[config.mk]
export PLATFORM = asap7
export DESIGN_NAME = tag_way_array
export DESIGN_NICKNAME = d
export VERILOG_FILES = /design/src/rtl/tag_way_array_pkg.sv /design/src/rtl/tag_way_array_plru.sv /design/src/rtl/tag_way_array.sv
export SDC_FILE = /design/constraint.sdc
export NUM_CORES = 1
export LEC_CHECK = 0
export BUFFER_PORTS_ARGS = -buffer_cell BUFx4_ASAP7_75t_R
export CORE_AREA = 1.5 1.5 23.8 24
export CORNER = BC
export CTS_CLUSTER_SIZE = 14
export DETAILED_ROUTE_END_ITERATION = 8
export DIE_AREA = 0 0 25.3 25.5
export PLACE_DENSITY = 0.92
export SYNTH_ARGS = -nofsm -noshare
export SYNTH_HDL_FRONTEND = slang
export SYNTH_HIERARCHICAL = 1
export SYNTH_MINIMUM_KEEP_SIZE = 0
export SYNTH_SLANG_ARGS = --single-unit
[constraint.sdc]
# times in ps, capacitances in fF
create_clock -name clk -period 2240 [get_ports clk]
set_clock_uncertainty 15 [all_clocks]
set_input_delay 560 -clock clk [delete_from_list [all_inputs] [get_ports clk]]
set_output_delay 560 -clock clk [all_outputs]
set_load 2 [all_outputs]
[src/rtl/tag_way_array_pkg.sv]
// Shared types for the lc3b L1 tag store: tag/set/way index types and the
// flush sweep state encoding.
package tag_way_array_pkg;

  localparam int unsigned LC3B_TAG_W = 8;
  localparam int unsigned LC3B_SETS  = 16;
  localparam int unsigned LC3B_WAYS  = 2;

  typedef logic [LC3B_TAG_W-1:0]         lc3b_tag;
  typedef logic [$clog2(LC3B_SETS)-1:0]  lc3b_set;
  typedef logic [$clog2(LC3B_WAYS)-1:0]  way_idx_t;

  typedef enum logic {IDLE, SWEEP} flush_state_e;

  // Index width for a count of n items, never narrower than one bit.
  function automatic int unsigned idx_w(int unsigned n);
    return (n > 1) ? $clog2(n) : 1;
  endfunction

endpackage

[src/rtl/tag_way_array_plru.sv]
// Pseudo-LRU tree helper. Nodes are heap-ordered (root 0, children 2n+1 and
// 2n+2); a node bit of 0 steers the victim into the lower half, 1 the upper.
// Purely combinational: the per-set bits live in the tag array.
module plru_tree #(
  parameter int WAYS = 2,
  localparam int WW  = $clog2(WAYS)
) (
  input  logic [WAYS-2:0] tree_i,
  input  logic [WW-1:0]   touch_way_i,
  output logic [WW-1:0]   victim_o,
  output logic [WAYS-2:0] tree_o
);

  int   node;
  int   tnode;
  logic b;

  // Walk from the root following node bits; each bit taken is one victim bit.
  always_comb begin
    victim_o = '0;
    node     = 0;
    b        = 1'b0;
    for (int d = 0; d < WW; d++) begin
      b = 1'b0;
      for (int n = 0; n < WAYS-1; n++)
        if (n == node) b = tree_i[n];
      victim_o[WW-1-d] = b;
      node = 2*node + 1 + int'(b);
    end
  end

  // Touch: every node on the path to touch_way points to the other subtree.
  always_comb begin
    tree_o = tree_i;
    tnode  = 0;
    for (int d = 0; d < WW; d++) begin
      tnode = (1 << d) - 1 + (int'(touch_way_i) >> (WW - d));
      for (int n = 0; n < WAYS-1; n++)
        if (n == tnode) tree_o[n] = ~touch_way_i[WW-1-d];
    end
  end

endmodule

[src/rtl/tag_way_array.sv]
// N-way, S-set tag store: tags, valid, dirty and a PLRU tree per set, with
// combinational hit detection and a one-set-per-cycle invalidate-all sweep.
module tag_way_array
  import tag_way_array_pkg::*;
#(
  parameter int WAYS  = 2,
  parameter int SETS  = 16,
  parameter int TAG_W = 8,
  localparam int WW   = idx_w(WAYS),
  localparam int SW   = idx_w(SETS)
) (
  input  logic                  clk,
  input  logic                  rst,
  input  logic [SW-1:0]         set,
  input  logic [TAG_W-1:0]      lookup_tag,
  output logic                  hit,
  output logic [WW-1:0]         hit_way,
  output logic [WAYS*TAG_W-1:0] tag_out,
  output logic [WAYS-1:0]       valid_out,
  output logic [WAYS-1:0]       dirty_out,
  output logic [WW-1:0]         lru_way,
  input  logic                  access,
  input  logic                  load,
  input  logic [WW-1:0]         load_way,
  input  logic [TAG_W-1:0]      load_tag,
  input  logic                  load_dirty,
  input  logic                  mark_dirty,
  input  logic                  flush_req,
  output logic                  flush_busy
);

  logic [WAYS-1:0][TAG_W-1:0] tag_q   [SETS];
  logic [WAYS-1:0]            valid_q [SETS];
  logic [WAYS-1:0]            dirty_q [SETS];
  logic [WAYS-2:0]            plru_q  [SETS];

  flush_state_e    state_q, state_d;
  logic [SW-1:0]   cnt_q, cnt_d;
  logic            idle;
  logic [WW-1:0]   touch_way;
  logic            touch_en;
  logic [WAYS-2:0] plru_touched;

  assign idle       = (state_q == IDLE);
  assign flush_busy = ~idle;
  assign tag_out    = tag_q[set];
  assign valid_out  = valid_q[set];
  assign dirty_out  = dirty_q[set];

  // A fill owns the PLRU update; an access only touches when it hits.
  assign touch_way = load ? load_way : hit_way;
  assign touch_en  = idle & (load | (access & hit));

  plru_tree #(.WAYS(WAYS)) u_plru (
    .tree_i      (plru_q[set]),
    .touch_way_i (touch_way),
    .victim_o    (lru_way),
    .tree_o      (plru_touched)
  );

  // Hit detect; descending scan so the lowest matching way wins.
  always_comb begin
    hit     = 1'b0;
    hit_way = '0;
    for (int w = WAYS-1; w >= 0; w--)
      if (valid_q[set][w] && tag_q[set][w] == lookup_tag) begin
        hit     = 1'b1;
        hit_way = WW'(w);
      end
    if (!idle) begin
      hit     = 1'b0;
      hit_way = '0;
    end
  end

  // Sweep FSM next state: one set cleared per cycle, SETS cycles total.
  always_comb begin
    state_d = state_q;
    cnt_d   = cnt_q;
    case (state_q)
      IDLE: if (flush_req) begin
        state_d = SWEEP;
        cnt_d   = '0;
      end
      SWEEP: begin
        cnt_d = cnt_q + 1'b1;
        if (cnt_q == SW'(SETS-1)) begin
          state_d = IDLE;
          cnt_d   = '0;
        end
      end
      default: begin
        state_d = IDLE;
        cnt_d   = '0;
      end
    endcase
  end

  // FSM state register.
  always_ff @(posedge clk or posedge rst) begin
    if (rst) begin
      state_q <= IDLE;
      cnt_q   <= '0;
    end else begin
      state_q <= state_d;
      cnt_q   <= cnt_d;
    end
  end

  // Tag/valid/dirty/PLRU store. mark_dirty is applied after the fill so a
  // same-way fill with load_dirty=0 still ends up dirty.
  always_ff @(posedge clk or posedge rst) begin
    if (rst) begin
      for (int s = 0; s < SETS; s++) begin
        tag_q[s]   <= '0;
        valid_q[s] <= '0;
        dirty_q[s] <= '0;
        plru_q[s]  <= '0;
      end
    end else if (!idle) begin
      valid_q[cnt_q] <= '0;
      dirty_q[cnt_q] <= '0;
      plru_q[cnt_q]  <= '0;
    end else begin
      if (load) begin
        tag_q[set][load_way]   <= load_tag;
        valid_q[set][load_way] <= 1'b1;
        dirty_q[set][load_way] <= load_dirty;
      end
      if (mark_dirty && hit) dirty_q[set][hit_way] <= 1'b1;
      if (touch_en)          plru_q[set]           <= plru_touched;
    end
  end

endmodule

# Word-level counts from Yosys, hierarchy flattened
# Index checks and enable logic that the tools add are counted.
# Widths: inputs -> output; s select.
# op_classes
reduce_logical	10
div_mod_pow	0
n_lt_le_gt_ge	8
mux	53
addsub	1
eq_ne	4
bitwise_logic	14
multipliers	0
n_shift	0
# ops
cell	count
$bwmux 256	1
$mux 32	6
$mux 16	5
$and 32x32->32	2
$bmux 16 s4	1
$demux 16 s4	1
$or 32x32->32	2
$bwmux 32	1
$not 32->32	1
$demux 2 s4	3
$and 16x16->16	1
$bmux 2 s4	2
$bwmux 16	1
$eq 8x8->1	2
$not 16->16	1
$mux 1	14
$mux 2	7
$ge 5x5->1 const B	2
$lt 5x1->1 const B	2
$not 4->5	2
$demux 1 s4	2
$demux 8 s1	1
$mux 4	2
$mux 8	1
15 further kinds	27
# totals
latch_bits	0
in_bits	28
romBits	0
register_bits	341
mem_count	0
ramBits	0

# Logic depth before layout (Yosys ltp)
# Gate-level depths: netlist (run 1).
# logic_depth
word_depth	18
mapped_depth	18
ltp_nobuf	13

# Cells and area by module
# The synthesis (run 1) kept the hierarchy.
# modules_own_cells
mod	cells_per_inst	area_each_um2	seq_area_each_um2	n_inst
tag_way_array	2313	309.708	129.266	1
plru_tree	2	0.146	0.000	1

# Worst setup path after synthesis (run 1)
# No wires, ideal clock.
# synth_timing
path_type	input to output
from	input port set[1]
to	output port hit
slack_ps	847.7
n_path_buf	4
required_ps	1665.0
cell_stages	12
arrival_ps	817.3
path_cell_list	BUFx6f -> BUFx3 -> BUFx2 -> NAND2x1 -> OA211x2 -> OA33x2 -> NAND2x1 -> OR2x2 -> OA211x2 -> AND4x1 -> BUFx2 -> OA21x2
# synth_via
elab_chain_len	9
elab_cells_between_ends	14
# synth_rtl
element	line_no	rtl
start: declaration	tag_way_array.sv:14	input logic [SW-1:0] set,
$not 4->5 (implied by the code) *	tag_way_array.sv:66	if (valid_q[set][w] && tag_q[set][w] == lookup_tag) begin
$bmux 16 s4	tag_way_array.sv:66	
$mux 16 (implied by the code) (2 in a row)	tag_way_array.sv:66	
$eq 8x8->1	tag_way_array.sv:66	
$logic_and 1x1->1	tag_way_array.sv:66	
$mux 1	tag_way_array.sv:66	
$mux 1 *	tag_way_array.sv:66	
$mux 1 *	tag_way_array.sv:70	if (!idle) begin
end: declaration	tag_way_array.sv:16	output logic hit,
# Mark *: on every way between the ends. The rest lies on a longest branch, timed or not. The select of a mux whose other input is x is not followed.

# Final worst setup path (run 1)
# layout_timing
from	input port set[1]
to	output port hit_way
# layout_via
elab_chain_len	9
elab_cells_between_ends	14
# layout_rtl
element	line_no	rtl
$not 4->5 (implied by the code) *	tag_way_array.sv:66	
$bmux 16 s4	tag_way_array.sv:66	
$mux 16 (implied by the code) (2 in a row)	tag_way_array.sv:66	
$eq 8x8->1	tag_way_array.sv:66	
$logic_and 1x1->1	tag_way_array.sv:66	
$mux 1	tag_way_array.sv:66	
$mux 1 *	tag_way_array.sv:66	
$mux 1 *	tag_way_array.sv:70	
end: declaration	tag_way_array.sv:17	output logic [WW-1:0] hit_way,
# Marks and branches as above.

==> impl_results.md, run 1 <==
- Status: complete, but fails checks
- Failing checks: max-slew violations
- CP max FO: around 150
- Root buf cell: BUFx8
- DRT Pass-1 Iters: 4
- Min-delay src: valid_q[4]
- CP max stage delay: 68 ps
- TNS Setup: 0 ps
- DR vias: approximately 24000
- CTS tree: done
- Max Cap Viol: 0
- Pin count of the biggest net entering global routing: 153
- DRT iter0 DRCs: between 800 and 900
- Number of global-route vias before repair: between 20000 and 25000
- Congestion Overflow GR: 0
- Final Wtd Congestion: 0.6422
- Share of cells above drive strength 1: around a quarter
- Hold Vio Cnt, Final: 0
- Routed WL: 7809 um
- Syn avg cell area: 0.1338 um^2
- Power per Cell Area: 2305 nW/um^2
- CP startpoint: set[1]
- Startpoint types: input port
- Die Ht: approximately 26 um
- H-tree Lvls: 1
- Drt wl/cell: around 2.9 um
- Pleak: 0.1849 uW
- Async S/R FF share, synth: 100.0%
- DR DRC count: 0
- Most used flip-flop cell after synthesis: DFFASRHQNx1
- Ordered cell list for the critical path: BUFx6f, BUFx6f, OA211x2, OA33x2, NAND2x1, OR2x2, OA211x2, AND4x1, AND3x1, BUFx4
- Routed Antenna Nets: 0
- Max VDD drop: 0.001099 V
- F_max: between 0.6 and 0.7 GHz
- Final HPWL DP: approximately 5200 um
- Sequential area share after synthesis: roughly two fifths
- Yosys reg bits: 341
- IO Count: 52
- Max transition margin: -10.79%
- Slew @ Worst Pin: around 350 ps
- Clk buf depth: 3
- Area growth syn-to-layout: 6.536%
- Post-CTS Setup Bufs: 0
- Min Clock Period, post-route: 1660 ps
- Post-synthesis xor/xnor area fraction: 0.3623%
- Fin. max-slew vios: 54
- Core area: 492.6 um^2
- Crit path DAT: 1085 ps
- Type of the tightest min-delay check: reg2reg
- CP max-delay cell: OA211x2
- Syn. warnings: 33
- Die Width: 25.30 um
- Die ar.: 645.2 um^2
- Post-synthesis compound-gate area fraction: 29.50%
- Post-synthesis cell count: ~2300
- Pwr Total: between 700 and 800 uW
- Initial core utilization: between 60 and 70%
- Period utilisation layout: around three quarters
- Antenna cell count: 0
- Post-CTS Resized: 0
- Synth Cell Area: a little over 300 um^2
- R2r startpoint: tag_q[7]
- Worst-Skew Late Latency: around 80 ps
- Fin nets: between 2000 and 3000
- TritonCTS Buffers: 28
- Setup Viol. Count Final: 0
- Adder-Cell Fraction of Synth Area: 0%
- Row Count: 82
- Total GRT Usage: between 10% and 20%
- Worst path required time: about 1700 ps
- Unrepaired setup endpoints after global routing: false
- Netlist cell types: 44
- Largest family of logic cells by synthesized area: compound AO/OA/AOI/OAI gates
- Post-synthesis simple-gate area fraction: about a fifth
- WS Path Type: in2out
- Via density: 8.831
- Port buffer count: 51
- CTS Hold Buffers Added: 0
- Crit end category: output pin
- First-pass GRT wire length: 11650 um
- Clock slew at reported path FFs: roughly 12 ps
- Number of clock sinks: 341
-- cell families after synthesis --
logic type,after synthesis
XOR/XNOR,7
other,1
AND/OR/NAND/NOR,714
AO/OA/AOI/OAI,861
flip-flops,341
buffers and inverters,391
-- where the power goes --
group / switching (uW) / internal [uW]
Sequential: 39.3 / 260
Clock: 86.3 / 111
Combinational: 140 / 124
-- metal layers --
metal  track usage (%)  routed length [um]  vias up
M1                   -                   -     8086
M3               29.86                3944     2723
M4               3.571                1484      290
M5               3.388                 294       15
M7              0.2700                  17        -
M2               31.71                2050    12864
M6              0.1519                  18        8
-- metrics by stage --
step / utilization, % / instance area (um^2) / hold slack [ps] / setup slack [ps] / cells
6_report: 67.02 / 330.1 / 23.54 / 580.4 / 2716
5_1_grt: 67.02 / 330.1 / 24.45 / 628.6 / 2716
4_1_cts: 67.02 / 330.1 / 23.64 / 678.0 / 2716
3_5_place_dp: 65.13 / 320.8 / 23.45 / 678.7 / 2686
3_3_place_gp: 65.13 / 320.8 / 23.17 / 680.0 / 2686
2_1_floorplan: - / 324.7 / 22.08 / 847.7 / 2655
-- critical path, delay by kind of cell --
family | cells | cell delay (ps)
AND/OR/NAND/NOR | 4 | 124
buffers and inverters | 3 | 115
AO/OA/AOI/OAI | 3 | 120
-- cells in the mapped netlist (all sizes together) (3+ instances only) --
cell         n  area share, %
NAND2      383             11
DFFASRHQN  341             42
OA21       315             10
AO21       237            6.7
BUF        197            5.0
INV        194            2.8
OA211      131            4.9
AND3        81            2.3
OR3         81            2.3
OAI21       71            2.7
NOR2        55            1.6
AND2        54            1.5
AO32        34            1.3
AOI21       21           0.79
AND4        15           0.49
OR2         11           0.31
AOI22       10           0.47
OR4         10           0.33
OA33         7           0.33
OR5          7           0.27
AO221        6           0.28
AOI221       6           0.40
NAND3        6           0.31
NOR3         6           0.31
XNOR2        6           0.31
AND5         5           0.19
AO211        5           0.38
AO22         5           0.21
AOI211       3           0.17
OA22         3           0.14
OAI22        3           0.14
-- flip-flops by register name, indices dropped and copies added, names as in the netlist --
name / cells
plru_q: 16
cnt_q: 4
state_q: 1
tag_q: 256
dirty_q: 32
valid_q: 32
-- final cells by class --
cell class	instances	area (um^2)
fillers	2238	162.5
multi-input cells	1582	156.7
flip-flops and latches	341	129.3
tie cells	341	14.92
inverters	194	8.558
clock buffers	28	8.544
repair buffers	64	6.619
well taps	164	4.782
clock inverters	2	0.7290
-- worst paths after layout --
check,cells after the start,slack [ps],end
max in group asynchronous,4,1454,tag_q[109]
max,10,580,hit_way
min reg2reg,1,24,valid_q[4]
min in group asynchronous,2,486,tag_q[196]
max reg2reg,13,1815,plru_q[13]
min,1,24,valid_q[4]
-- cells in the final DEF (no fill, tap or decap), types with 5 or more instances in the layout --
cell         netlist  layout
INVx1            192     191
AOI221x1           6       6
OR5x1              6       6
OR3x1             81      81
DFFASRHQNx1      341     341
NOR3x1             6       6
BUFx6f             6       5
BUFx4              0      50
OA21x2           315     315
AO211x2            5       5
AND4x1            15      15
NAND2x1          383     383
AO221x1            6       6
OA33x2             7       7
AO32x1            34      34
AO22x1             5       5
AND5x1             5       5
NOR2x1            55      55
AOI21x1           21      21
BUFx3             12       9
OR2x2             11      11
NAND3x1            6       6
AND2x2            53      53
TIEHIx1            1     341
AO21x1           236     236
XNOR2x2            6       6
AOI22x1           10      10
BUFx16f            0      25
AND3x1            81      79
OR4x1             10      10
OA211x2          131     131
OAI21x1           71      71
Note: power is estimated with default switching activity, not from simulation.
==> inputs of run 2 (changes only) <==
--- a/config.mk
+++ b/config.mk
@@ -5,13 +5,14 @@
 export SDC_FILE = /design/constraint.sdc
 export NUM_CORES = 1
 export LEC_CHECK = 0
+export ABC_AREA = 1
 export BUFFER_PORTS_ARGS = -buffer_cell BUFx4_ASAP7_75t_R
-export CORE_AREA = 1.5 1.5 23.8 24
+export CORE_AREA = 1.5 1.5 25.2 25.4
 export CORNER = BC
 export CTS_CLUSTER_SIZE = 14
 export DETAILED_ROUTE_END_ITERATION = 8
-export DIE_AREA = 0 0 25.3 25.5
-export PLACE_DENSITY = 0.92
+export DIE_AREA = 0 0 26.7 26.9
+export PLACE_DENSITY = 0.88
 export SYNTH_ARGS = -nofsm -noshare
 export SYNTH_HDL_FRONTEND = slang
 export SYNTH_HIERARCHICAL = 1
==> constraint.sdc (replaced) <==
# times in ps, capacitances in fF
create_clock -name clk -period 1348 [get_ports clk]
set_clock_uncertainty 15 [all_clocks]
set_input_delay 337 -clock clk [delete_from_list [all_inputs] [get_ports clk]]
set_output_delay 337 -clock clk [all_outputs]
set_load 2 [all_outputs]
==> run 2 against run 1 <==
  * The run now ends clean
  * Global-route usage down 1.8 points
  * Core utilization down 7.3 points
  * Worst hold slack worse by 0.34 ps
  * Non-clock buffer count up 2
  * Routed wire length down 4.9%
  * Design area up 1.7%
  * Count of clock-buffer cells in the layout unchanged
  * Combinational power up 120%
  * Clock power up 69%
  * Synthesized cell count up 1.3%
  * Synthesized area up 1.9%
  * Largest cell class unchanged
  * Highest routed layer is now M6
==> impl_results.md, run 2 <==
- Status: completed
- CP startpoint: set[1]
- Die Width: around 27 um
- Initial core utilization: a little under three fifths
- Largest family of logic cells by synthesized area: simple AND/OR/NAND/NOR gates
- Fin nets: 2655
- Most frequent cells in the layout: NOR2x1, DFFASRHQNx1, TIEHIx1
- CP max FO: 47
- Crit path max-delay family: simple AND/OR/NAND/NOR gates
- Largest cells by area after synthesis: DFFASRHQNx1, NOR2x1, AO21x1
- R2R Path End: tag_q[2]
- Row Count: 88
- Finished Layout Cells: around 2800
- DR vias: roughly 22000
- Worst path required time: around 1000 ps
- Most frequent cell after synthesis: NOR2x1
- Antenna cell count: 0
- WS Path Type: in2out
- CTS tree: done
- Sequential area share after synthesis: between 40 and 50%
- Clk buf depth: 3
- CP max stage delay: roughly 85 ps
- Via density: just under 8
- R2r setup slk: 903 ps
- Largest registers: tag_q (256), dirty_q (32), valid_q (32)
- Post-CTS Setup Bufs: 0
- Root buf cell: BUFx8
- Number of global-route vias before repair: between 20000 and 25000
- DRT iter0 DRCs: between 600 and 700
- Type of the tightest min-delay check: reg2reg
- F_max: approximately 0.85 GHz
- Port buffer count: between 50 and 60
- Final HPWL DP: 5007 um
- Drt wl/cell: around 2.6 um
- Synth top area share: 40.94%
- Max VDD drop: roughly 0.0017 V
- Min Clock Period, post-route: around 1200 ps
- Most used flip-flop cell after synthesis: DFFASRHQNx1
- R2r worst-path depth: 6
- Total GRT Usage: between 10% and 20%
- Congestion Overflow GR: 0
- Crit end category: output pin
- Area growth syn-to-layout: 6.359%
- Synth Cell Area: approximately 320 um^2
- Unrepaired setup endpoints after global routing: false
- Post-synthesis xor/xnor area fraction: less than 1%
- CP max-delay cell: NAND2x1
- Async S/R FF share, synth: 100.0%
- Adder-Cell Fraction of Synth Area: 0%
- Max transition margin: around 27%
- Max Cap Viol: 0
- WP buf/inv: 3
- DRT Pass-1 Iters: 6
- Routed Antenna Nets: 0
- Register area: 129.3 um^2
- Share of cells above drive strength 1: 6.738%
- Post-synthesis compound-gate area fraction: about 25%
- CTS Hold Buffers Added: 0
- Syn avg cell area: around 0.13 um^2
- Syn. warnings: 33
- Max FFs per register: ~260
- First-pass GRT wire length: 11350 um
- TritonCTS Buffers: 28
- Most used cell, CP: NOR2x1
- Final Wtd Congestion: between 0.5 and 0.6
- IO Count: 52
- Pin count of the biggest net entering global routing: 105
- Post-synthesis simple-gate area fraction: 25.97%
- Yosys reg bits: roughly 340
- Post-synthesis cell count: 2346
- Worst-Skew Late Latency: between 80 and 90 ps
- H-tree Lvls: 1
- TNS Setup: 0 ps
- Pleak: between 0.15 and 0.2 uW
- Core area: about 560 um^2
- Pwr Total: ~1600 uW
- Largest Register: tag_q
- Setup crit end: hit_way
- Most common cell after layout, fill and taps aside: NOR2x1
- Commonest cells in the netlist: NOR2x1, DFFASRHQNx1, AO21x1
- Placed Instances: about 2800
- Number of clock sinks: between 300 and 400
- Power per Cell Area: between 4000 and 5000 nW/um^2
- Worst path depth: 14
- Fin. max-slew vios: 0
- Area of the multi-input gates: approximately 160 um^2
- Die ar.: about 720 um^2
- Netlist cell types: 38
- Routed WL: between 7000 and 8000 um
- Slew @ Worst Pin: approximately 230 ps
- Hold Vio Cnt, Final: 0
- Post-CTS Resized: 0
- Crit path DAT: 829 ps
- Ordered cell list for the critical path: BUFx4, INVx4, NAND2x1, NOR2x1, NOR2x1, AOI21x1, NOR2x1, NAND2x2, XOR2x2, NOR2x1, NAND2x1, OAI21x1, NOR2x2, BUFx4
- Die Ht: roughly 27 um
- R2r startpoint: state_q
- Clock slew at reported path FFs: about 11 ps
- DR DRC count: 0
- Most area-hungry cell type in the Yosys netlist: DFFASRHQNx1
- Setup Viol. Count Final: 0
- Startpoint types: input port
- Period utilisation layout: 87.63%
- # fillers: approximately 2600
run 2: cell types whose count changed after synthesis, moves of 77 or more:
cell,change
AO21x1,+77
OR3x1,-78
BUFx2,-81
OAI21x1,+112
NAND2x1,-215
NOR2x1,+563
OA211x2,-128
AOI21x1,+125
OA21x2,-300
run 2: layout make-up:
cell class | instances | share of cell area, %
timing repair buffer | 66 | 1.993
multi-input combinational | 1629 | 47.79
inverter | 220 | 2.939
sequential | 341 | 38.49
clock buffer | 28 | 2.544
tie | 341 | 4.441
tap | 176 | 1.528
clock inverter | 2 | 0.2692
run 2: kinds of logic after synthesis:
| group | count (synthesis) |
|---|---|
| and+or+nand+nor | 891 |
| AOI/OAI and AO/OA | 732 |
| buffers and inverters | 375 |
| DFF | 341 |
| xor gates and xnor gates | 6 |
| other | 1 |
run 2: worst reg2reg max path, stage by stage (launching register included):
cell and delay, ps:
DFFASRHQNx1 39, BUFx3 40, INVx3 81, BUFx3 82, NOR2x1 123, NOR2x1 34, AO21x1 15
run 2: power breakdown:
group          switching, uW  internal, uW
Clock                    147           186
Combinational            330           255
Sequential               108           554
run 2: how the worst min path moves through the flow:
stage / endpoint / cells past startpoint / startpoint / slack [ps]
2_1_floorplan: plru_q[1] / 1 / plru_q[1] / 22
3_3_place_gp: plru_q[9] / 1 / plru_q[9] / 23
3_5_place_dp: plru_q[1] / 1 / plru_q[1] / 23
4_1_cts: plru_q[15] / 1 / plru_q[15] / 24
5_1_grt: plru_q[6] / 1 / plru_q[6] / 24
6_report: plru_q[13] / 1 / plru_q[13] / 23
run 2: per-layer routing:
layer / vias to the layer above / routed length (um) / track usage [%]
M7: - / 0 / 0
M6: 0 / 8 / 0
M5: 6 / 169 / 1.856
M4: 177 / 1313 / 3.483
M3: 2107 / 3755 / 25.73
M2: 12164 / 2179 / 28.79
M1: 7775 / - / -
run 2: per-stage QoR:
step | cell area, um^2 | hold WS [ps] | utilization (%) | setup slack [ps]
6_report | 335.8 | 23.20 | 59.76 | 166.7
5_1_grt | 335.8 | 24.47 | 59.76 | 164.5
4_1_cts | 335.8 | 23.53 | 59.76 | 192.5
3_5_place_dp | 326.4 | 23.06 | 58.08 | 192.3
3_3_place_gp | 326.4 | 22.89 | 58.08 | 194.3
2_1_floorplan | 330.6 | 21.91 | - | 343.2
